<file path="config.mk">
export PLATFORM = asap7
export DESIGN_NAME = core_dmem_arbiter
export DESIGN_NICKNAME = d
export VERILOG_FILES = /design/src/rtl/core_dmem_arbiter.sv
export SDC_FILE = /design/constraint.sdc
export NUM_CORES = 1
export LEC_CHECK = 0
export ABC_AREA = 1
export BUFFER_PORTS_ARGS = -buffer_cell BUFx2_ASAP7_75t_R
export CAP_MARGIN = 20
export CORE_AREA = 1 1 17.7 17.9
export CORNER = TC
export DETAILED_ROUTE_END_ITERATION = 8
export DIE_AREA = 0 0 18.7 18.9
export GPL_TIMING_DRIVEN = 0
export SYNTH_ARGS = -nofsm -noshare
export SYNTH_HDL_FRONTEND = slang
export SYNTH_SLANG_ARGS = --single-unit
export TNS_END_PERCENT = 1
</file>
<file path="constraint.sdc">
# times in ps, capacitances in fF
create_clock -name g_clk -period 290 [get_ports g_clk]
set_clock_uncertainty 20 [all_clocks]
set_input_delay 58 -clock g_clk [delete_from_list [all_inputs] [get_ports g_clk]]
set_output_delay 58 -clock g_clk [all_outputs]
set_load 10 [all_outputs]
</file>
<file path="src/rtl/core_dmem_arbiter.sv">
// Two-master arbiter for the core data memory port (s0 = LSU, s1 = debug / page walker).
// Build option: define CORE_DMEM_ARB_RR_EN for round-robin; otherwise s0 has fixed priority.

module core_dmem_arbiter_port #(
   parameter bit PORT_ID = 1'b0
) (
   input  logic g_resetn,
   input  logic sel,
   input  logic m_req,
   input  logic m_gnt,
   input  logic rsp_pend,
   input  logic rsp_sel,
   input  logic m_err,
   output logic gnt,
   output logic rsp,
   output logic err
);
   assign gnt = m_gnt && m_req && (sel == PORT_ID);
   // Gated by reset so a response registered just before reset never escapes.
   assign rsp = g_resetn && rsp_pend && (rsp_sel == PORT_ID);
   assign err = rsp && m_err;
endmodule

module core_dmem_arbiter #(
   parameter int ADDR_W = 64,
   parameter int DATA_W = 64,
   parameter int STRB_W = 8
) (
   input  logic              g_clk,
   input  logic              g_resetn,
   input  logic              s0_req,
   input  logic [ADDR_W-1:0] s0_addr,
   input  logic              s0_wen,
   input  logic [STRB_W-1:0] s0_strb,
   input  logic [DATA_W-1:0] s0_wdata,
   output logic              s0_gnt,
   output logic              s0_rsp,
   output logic              s0_err,
   input  logic              s1_req,
   input  logic [ADDR_W-1:0] s1_addr,
   input  logic              s1_wen,
   input  logic [STRB_W-1:0] s1_strb,
   input  logic [DATA_W-1:0] s1_wdata,
   output logic              s1_gnt,
   output logic              s1_rsp,
   output logic              s1_err,
   output logic [DATA_W-1:0] s_rdata,
   output logic              m_req,
   output logic [ADDR_W-1:0] m_addr,
   output logic              m_wen,
   output logic [STRB_W-1:0] m_strb,
   output logic [DATA_W-1:0] m_wdata,
   input  logic              m_gnt,
   input  logic              m_err,
   input  logic [DATA_W-1:0] m_rdata
);
   typedef struct packed {
      logic              req;
      logic [ADDR_W-1:0] addr;
      logic              wen;
      logic [STRB_W-1:0] strb;
      logic [DATA_W-1:0] wdata;
   } dmem_req_t;

   dmem_req_t [1:0] prt;
   dmem_req_t       cur;

   logic       lock, lock_sel;
   logic       rsp_pend, rsp_sel;
   logic       sel;
   logic       grant;
   logic [1:0] gnt, rsp, err;

   assign prt[0] = {s0_req, s0_addr, s0_wen, s0_strb, s0_wdata};
   assign prt[1] = {s1_req, s1_addr, s1_wen, s1_strb, s1_wdata};

`ifdef CORE_DMEM_ARB_RR_EN
   logic rr_last;
`endif

   always_comb begin
      sel = 1'b0;
      if (lock)
         sel = lock_sel;
      else if (s0_req && s1_req)
`ifdef CORE_DMEM_ARB_RR_EN
         sel = !rr_last;
`else
         sel = 1'b0;
`endif
      else
         sel = s1_req;
   end

   assign cur     = prt[sel];
   assign m_req   = g_resetn && cur.req;
   assign m_addr  = cur.addr;
   assign m_wen   = cur.wen;
   assign m_strb  = cur.strb;
   assign m_wdata = cur.wdata;
   assign grant   = m_req && m_gnt;
   assign s_rdata = m_rdata;

   // Lock follows an outstanding ungranted request; a grant or a dropped request clears it.
   always_ff @(posedge g_clk) begin
      if (!g_resetn) begin
         lock     <= 1'b0;
         lock_sel <= 1'b0;
         rsp_pend <= 1'b0;
         rsp_sel  <= 1'b0;
      end else begin
         lock     <= m_req && !m_gnt;
         if (m_req && !m_gnt)
            lock_sel <= sel;
         rsp_pend <= grant;
         if (grant)
            rsp_sel <= sel;
      end
   end

`ifdef CORE_DMEM_ARB_RR_EN
   always_ff @(posedge g_clk) begin
      if (!g_resetn)
         rr_last <= 1'b0;
      else if (grant)
         rr_last <= sel;
   end
`endif

   for (genvar i = 0; i < 2; i++) begin : g_port
      core_dmem_arbiter_port #(
         .PORT_ID (i == 1)
      ) u_port (
         .g_resetn (g_resetn),
         .sel      (sel),
         .m_req    (m_req),
         .m_gnt    (m_gnt),
         .rsp_pend (rsp_pend),
         .rsp_sel  (rsp_sel),
         .m_err    (m_err),
         .gnt      (gnt[i]),
         .rsp      (rsp[i]),
         .err      (err[i])
      );
   end

   assign s0_gnt = gnt[0];
   assign s1_gnt = gnt[1];
   assign s0_rsp = rsp[0];
   assign s1_rsp = rsp[1];
   assign s0_err = err[0];
   assign s1_err = err[1];
endmodule
</file>
**Yosys cells after proc, flatten, opt, wreduce, memory -nomap -nowiden**

Index checks and enable logic that the tools add are counted.

- Output and inout port bits: 208
- Flip-flop bits (word level): 4
- Logic and storage cells: 23
- Input bits: 344

- Mux-type cells: 4
- Magnitude comparators: 1
- Reductions and logical operators: 12
- Bitwise operators: 2

Operators by type and width:

| cell | number |
|---|---|
| two-way mux 138 bit | 2 |
| logical AND 1 bit | 11 |
| less-than comparator 1 x 2 -> 1 bit, second input constant | 1 |
| two-way mux 1 bit | 2 |
| inverter 1 bit | 2 |
| zero test 1 bit | 1 |

**Longest topological paths before layout**

Gate-level depths: netlist of run 1.

- Word-level depth: 8
- Depth in mapped cells: 6
- Depth with buffers taken out: 6

**Cells and area by module**

Synthesis of run 1 repeated with hierarchy kept, for this count alone.

- Cells, all modules: 409
- Area, all modules: 35.750 um2

Modules (own cells, without submodules):

| module | area an instance (um2) | sequential area each (um2) | instances | cells each |
|---|---|---|---|---|
| core_dmem_arbiter | 34.569 | 1.166 | 1 | 397 |
| core_dmem_arbiter_port (g_port[0].u_port) | 0.598 | 0.000 | 1 | 6 |
| core_dmem_arbiter_port (g_port[1].u_port) | 0.583 | 0.000 | 1 | 6 |

**Worst setup path before layout of run 1**

OpenSTA, ideal clock, no wires.

- Kind: register to output
- Start: register lock
- End: output s0_gnt
- Data required time: 212.0 ps
- Data arrival time: 245.3 ps
- Buffers on the path: 0
- Setup slack: -33.3 ps
- Cell stages (with the launch flop): 5
- Path through: DFFHQNx1 -> INVx1 -> AO21x1 -> AOI21x1 -> AND3x1

- Longest elaborated chain between the ends: 6
- Elaborated cells on any way between the ends: 7
- Classes of those cells: 3 x mux; 1 x bitwise; 3 x reduce/logical

RTL lines:

| what | RTL line | RTL |
|---|---|---|
| start, declared | 68 | `logic lock, lock_sel;` |
| start signal, assigned | 112 | `lock <= m_req && !m_gnt;` |
| two-way mux 1 bit | 83 | `if (lock)` |
| two-way mux 138 bit (not written as such) (2 in series) | 95 | `assign cur = prt[sel];` |
| logical AND 1 bit | 96 | `assign m_req = g_resetn && cur.req;` |
| via m_req | 48 | `output logic m_req,` |
| logical AND 1 bit (2 in series) | 18 | `assign gnt = m_gnt && m_req && (sel == PORT_ID);` |
| end, declared | 36 | `output logic s0_gnt,` |

The timed path passes the listed nets, and every way through them passes these cells. The select of a mux whose other input is x is not followed.

**Final worst setup path of run 1**

- Start: register lock
- End: output m_strb[6]

- Longest elaborated chain between the ends: 3

RTL lines:

| what | RTL line | RTL |
|---|---|---|
| two-way mux 1 bit | 83 |  |
| two-way mux 138 bit (not written as such) (2 in series) | 95 |  |
| end, declared | 51 | `output logic [STRB_W-1:0] m_strb,` |

No other way between the ends. The select of a mux whose other input is x is not followed.

==> metrics.md, run 1 <==
| Metric | Value |
|---|---|
| Top-count cell post-synth | `AND2x2` |
| GRT Residual Overflow | `0` |
| VDD IR max | `3877 uV` |
| RSZ-0062 raised after global routing | `yes` |
| Synth warn | `1` |
| Max Slew Vio Count | `0` |
| Port Buf Inserts | `487` |
| Slew Limit Headroom | `82.58%` |
| Worst setup path class | `flop to output pin` |
| Post-synth cell types | `16` |
| PnR Total Power | `625.9 uW` |
| Ports | `552` |
| Post-synthesis sequential area ratio | `under 10%` |
| CP endpoint kind | `output pin` |
| Status | `finished, violations left` |
| CP startpoint kind | `flop` |
| Syn Area/Cell | `slightly below 0.09 um^2` |
| Dpl hpwl | `between 2 and 2.5 mm` |
| Nets@finish | `1242` |
| Slew at the pin with the worst max-slew slack | `55.73 ps` |
| GPL Wtd Cong | `0.6188` |
| Cell Area, Synth | `35.77 um^2` |
| Hold Slack | `~19 ps` |
| First-pass GRT wire length | `about 3.1 mm` |
| CTS tree | `built` |
| CP arrival | `297 ps` |
| Drt total wl | `~2.2 mm` |
| 1st-iter DRT viols | `60` |
| Post-synthesis instance total | `around 400` |
| Vias in the first global route | `5903` |
| Failing checks | `negative setup slack` |
| CTS buffer count | `3` |
| Asr flop ratio synth | `0%` |
| Hold Fails Final Rpt | `0` |
| Setup total negative slack | `-10556 ps` |
| # setup viols final | `140` |
| Die Height | `approximately 19 um` |
| FILL cells | `1303` |
| Layout cell share with drive strength beyond 1 | `84.04%` |
| Dominant synthesized flop cell | `DFFHQNx1` |
| Die Width | `roughly 19 um` |
| Final core occ | `29.04%` |
| CP required | `212 ps` |
| Max-Cap Viols | `0` |
| Final setup margin | `-85.00 ps` |
| Core ar. | `about 280 um^2` |
| P_leak | `77.04 nW` |
| Seq cells post-synth | `4` |
| Largest net degree at the start of global routing | `11` |
| H-tree lvl count | `1` |
| DRT M2 WL | `624 um` |
| ANT nets after route | `0` |
| Ant diodes | `0` |
| Vias/cell | `around 5.6` |
| M4 WL post-DR | `about 460 um` |
| Area leader, netlist | `AND2x2` |
| CTS root buffer | `BUFx4` |
| Hold Path Class | `input pin to flop` |
| Area Growth Syn to Fin | `126.1%` |
| Gr usage total | `7.049%` |
| Drt pass-1 iters | `4` |
| P per Cell Area | `7740 nW/um^2` |
| CTS clk-pin slew, worst paths | `approximately 10 ps` |
| WL per Instance | `2.190 um` |
| Pre-CTS WS | `-92.32 ps` |
| CTS max path bufs | `2` |
| Die ar. | `approximately 350 um^2` |
| Synth top area cells | `AND2x2 (34%), AO21x1 (29%), BUFx2 (14%), AO21x2 (5.7%), BUFx3 (3.9%)` |
| Routed wl M3 | `897 um` |
| Vias post-DR | `5687` |
| Period utilization | `129.3%` |
| Mapped Nets | `747` |
| Min Tclk post-route | `375.0 ps` |
| Fmax | `2667 MHz` |
| FP Rows | `62` |
| # DRC | `0` |
| Yosys top cell area share | `34.24%` |
| CP max FO | `10` |
| Post-synth top cells | `AND2x2 (140), AO21x1 (118), BUFx2 (70), AO21x2 (20), BUFx3 (16)` |
| Clk sinks | `4` |
| Initial core utilization | `12.85%` |
| Clock latency at the later pin of the worst-skew pair | `44 ps` |
==> critical path, stage by stage, from the launching register on <==
cell and delay [ps]:
DFFHQNx1 59, AND2x2 28, AOI21x1 25, INVx2 17
BUFx6f 26, BUFx6f 29, AO21x1 28, BUFx4f 30
==> through the flow <==
stage,area (um^2),std cells
6_report,80.86,1020
5_1_grt,80.86,1020
4_1_cts,80.80,1020
3_5_place_dp,74.93,1014
3_3_place_gp,74.93,1014
2_1_floorplan,35.81,403
==> layout make-up <==
cell class,count,area [um^2],area share (%)
buffer,94,8.384,10.37
timing repair buffer,490,40.21,49.73
tap,124,3.616,4.472
inverter,9,0.4082,0.5049
clock buffer,3,0.3062,0.3787
sequential,4,1.166,1.442
multi-input combinational,296,26.77,33.10
==> sequential cells by signal (all words and copies together) (netlist names) <==
name	cells
lock	1
lock_sel	1
rsp_pend	1
rsp_sel	1
==> what timing repair did <==
action	in CTS	in global routing
setup buffers	3	0
pin swaps	6	2
endpoints found under the setup margin	141	140
resized for setup	255	2
hold buffers	0	0
==> where the power goes <==
group          leakage [nW]  switching [mW]  total (mW)  internal [mW]
Combinational          75.8           0.348       0.583          0.236
Sequential            0.894        0.000478      0.0180         0.0175
Clock                 0.358         0.00613      0.0245         0.0183
==> metal layers <==
| metal | vias to the layer above | global-route usage (%) | share of wire (%) |
|---|---|---|---|
| M6 | 0 | 0 | 0 |
| M3 | 692 | 13.09 | 40 |
| M5 | 0 | 4.513 | 11 |
| M2 | 2467 | 12.33 | 28 |
| M7 | - | 0 | 0 |
| M1 | 2247 | - | - |
| M4 | 281 | 5.073 | 21 |
==> cells by family after synthesis <==
logic type             count (synthesis)  synth area share [%]
AND/OR/NAND/NOR                      150                 36.89
flip-flops                             4                 3.261
buffers and inverters                103                 22.01
AO/OA/AOI/OAI                        146                 37.83
==> path summary, 6_finish.rpt <==
path,start,to,depth (start not counted),slack (ps)
setup / recovery,lock$_SDFF_PN0_,m_strb[6],7,-85
hold reg to reg,rsp_sel$_SDFFE_PN0P_,rsp_sel$_SDFFE_PN0P_,3,51
setup reg to reg,lock$_SDFF_PN0_,lock_sel$_SDFFE_PN0P_,7,39
hold / removal,g_resetn,rsp_pend$_SDFF_PN0_,2,19
==> cells in the final DEF (no fill, tap or decap) <==
| master | synthesis | layout |
|---|---|---|
| DFFHQNx1 | 4 | 4 |
| AO21x1 | 118 | 117 |
| AOI21x1 | 4 | 4 |
| INVx1 | 8 | 8 |
| INVx2 | 1 | 1 |
| AND3x1 | 6 | 4 |
| BUFx4 | 0 | 3 |
| AND2x2 | 140 | 140 |
| AO21x2 | 20 | 21 |
| BUFx4f | 7 | 54 |
| BUFx3 | 16 | 86 |
| NOR3x1 | 1 | 1 |
| BUFx6f | 1 | 33 |
| NOR2x1 | 3 | 3 |
| OAI21x1 | 2 | 2 |
| AND3x2 | 0 | 2 |
| BUFx2 | 70 | 411 |
| AO31x2 | 2 | 2 |
No activity file was read; power rests on OpenSTA's default activity.
==> run 2: changes to the inputs <==
==> constraint.sdc (replaced) <==
# times in ps, capacitances in fF
create_clock -name g_clk -period 290 [get_ports g_clk]
set_clock_uncertainty 20 [all_clocks]
set_input_delay 14.5 -clock g_clk [delete_from_list [all_inputs] [get_ports g_clk]]
set_output_delay 14.5 -clock g_clk [all_outputs]
set_load 10 [all_outputs]
==> run 2 against run 1 <==
The flow still finishes with violations (negative setup slack). Count of clock-buffer cells in the layout did not move. Critical endpoint is now m_addr[38]. Largest power group unchanged. Sequential power barely moved. Cell area rose by 7.8%. First-iteration DRC count fell by 30%. Critical path depth rose by 1. Global-route usage rose by 0.31 points. Wire length rose by 8.8%. Register-to-register slack got worse by 9.8 ps. Fmax rose by 11%.
==> metrics.md, run 2 (synthesis gave the netlist of run 1 again) <==
| Metric | Value |
|---|---|
| ANT nets after route | `0 (unchanged)` |
| Initial core utilization | `12.85% (unchanged)` |
| Ant diodes | `0 (unchanged)` |
| CP arrival | `302 ps (+5 ps)` |
| Vias/cell | `5.683 (+1.9%)` |
| Final non-filler cell total | `1035 (+1.5%)` |
| Min Tclk post-route | `336.6 ps (-38.42 ps)` |
| Worst hold start | `m_gnt` |
| CP endpoint kind | `output pin` |
| H-tree lvl count | `1 (unchanged)` |
| Final setup margin | `-46.59 ps (+38.42 ps)` |
| Ports | `552 (unchanged)` |
| P per Cell Area | `7692 nW/um^2 (-0.62%)` |
| Critical path origin | `lock$_SDFF_PN0_` |
| Hold Path Class | `input pin to flop` |
| DRT M2 WL | `704 um (+13%)` |
| CTS root buffer | `BUFx4` |
| # DRC | `0 (unchanged)` |
| First-pass GRT wire length | `3.293 mm (+4.6%)` |
| Cells after DPL | `1014 (unchanged)` |
| Max-Cap Viols | `0 (unchanged)` |
| Hold Fails Final Rpt | `0 (unchanged)` |
| CP required | `256 ps (+44 ps)` |
| CP max FO | `10 (unchanged)` |
| Pre-CTS WS | `-33.99 ps (+58.34 ps)` |
| Core ar. | `278.4 um^2 (unchanged)` |
| Nets@finish | `1257 (+1.2%)` |
| WL per Instance | `2.348 um (+7.2%)` |
| Max Slew Vio Count | `0 (unchanged)` |
| # setup viols final | `139 (-0.71%)` |
| GPL Wtd Cong | `0.6298 (+1.8%)` |
| Failing checks | `negative setup slack` |
| Slew Limit Headroom | `82.79% (+0.21 points)` |
| CTS clk-pin slew, worst paths | `10 ps (about the same)` |
| Routed wl M3 | `989 um (+10%)` |
| P_leak | `88.56 nW (+15%)` |
| Largest net degree at the start of global routing | `11 (unchanged)` |
| CP startpoint kind | `flop` |
| 1st-iter DRT viols | `42 (-30%)` |
| Port Buf Inserts | `487 (unchanged)` |
| Vias in the first global route | `6028 (+2.1%)` |
| RSZ-0062 raised after global routing | `yes` |
| VDD IR max | `4086 uV (+5.4%)` |
| Slew at the pin with the worst max-slew slack | `55.06 ps (-0.6695 ps)` |
| Fmax | `2971 MHz (+11%)` |
| Layout cell share with drive strength beyond 1 | `84.08% (about the same)` |
| Clock latency at the later pin of the worst-skew pair | `44 ps (about the same)` |
| Die ar. | `353.4 um^2 (unchanged)` |
| GRT Residual Overflow | `0 (unchanged)` |
| Most frequent cells in the layout | `BUFx2 (417), AND2x2 (136), AO21x1 (117)` |
| Drt pass-1 iters | `3 (-1)` |
| Clk sinks | `4 (unchanged)` |
| FP Rows | `62 (unchanged)` |
| Status | `finished, violations left` |
| Hold Slack | `1.352 ps (-17.54 ps)` |
| Most common cell after layout, fill and taps aside | `BUFx2` |
| Die Height | `18.90 um (unchanged)` |
| Area Growth Syn to Fin | `143.7%` |
| CTS tree | `built` |
| M4 WL post-DR | `496 um (+7.8%)` |
| Gr usage total | `7.358% (+0.31 points)` |
| Period utilization | `116.1% (-13 points)` |
| Drt total wl | `2.430 mm (+8.8%)` |
| CTS max path bufs | `2 (unchanged)` |
| Dpl hpwl | `2.069 mm (+2.4%)` |
| Final core occ | `31.30% (+2.3 points)` |
| Reg-to-reg startpoint | `lock$_SDFF_PN0_` |
| Vias post-DR | `5882 (+3.4%)` |
| CTS buffer count | `3 (unchanged)` |
| Worst setup path class | `flop to output pin` |
| Die Width | `18.70 um (unchanged)` |
run 2: worst paths after layout:
path	endpoint	cells past startpoint	slack (ps)
worst min register to register	rsp_sel$_SDFFE_PN0P_	3	51
worst max-delay path	m_addr[38]	8	-47
worst max register to register	lock$_SDFF_PN0_	7	29
worst min-delay path	rsp_sel$_SDFFE_PN0P_	4	1
run 2: worst max-delay path, stage by stage, from the launching register on:
cell and delay [ps]:
DFFHQNx1 59, AND2x2 27, AOI21x1 20, BUFx3 27, BUFx12f 20, BUFx4f 25
AND2x2 21, AO21x2 26, BUFx3 29
run 2: final cells by class:
| type | instances | area, um^2 |
|---|---|---|
| Sequential cell | 4 | 1.166 |
| Timing Repair Buffer | 505 | 45.34 |
| Fill cell | 1245 | 191.3 |
| Inverter | 9 | 0.4082 |
| Tap cell | 124 | 3.616 |
| Buffer | 94 | 9.331 |
| Multi-Input combinational cell | 296 | 26.97 |
| Clock buffer | 3 | 0.3062 |
run 2: layer usage:
layer	up-vias	part of all wire [%]	track usage, %
M7	-	0	0
M6	0	0	0
M5	2	9.9	4.433
M4	254	20	5.844
M3	697	41	13.34
M2	2652	29	13.01
M1	2277	-	-
run 2: per-stage QoR:
stage               setup TNS (ps)  power (mW)  cell area, um^2
floorplan                        0      0.4034            35.76
global placement             -2176      0.5589            74.88
detailed placement           -2254      0.5591            74.88
CTS                          -4930      0.6402            82.39
global route                 -7301      0.6873            87.14
finish                       -5349      0.6703            87.14
run 2: what timing repair did:
| item | 4_1_cts | 5_1_grt |
|---|---|---|
| hold buffers | 5 | 0 |
| pin swaps | 0 | 8 |
| setup endpoints to repair | 139 | 139 |
| endpoints found under the hold margin | 3 | 0 |
| setup buffers | 2 | 6 |
| cloned | 0 | 5 |
| resized for setup | 300 | 112 |
run 2: where the power goes:
part           internal, mW  total [mW]  switching, mW
clock network        0.0183      0.0247        0.00639
logic                 0.270       0.628          0.358
registers            0.0175      0.0180       0.000492
total                 0.306       0.670          0.364
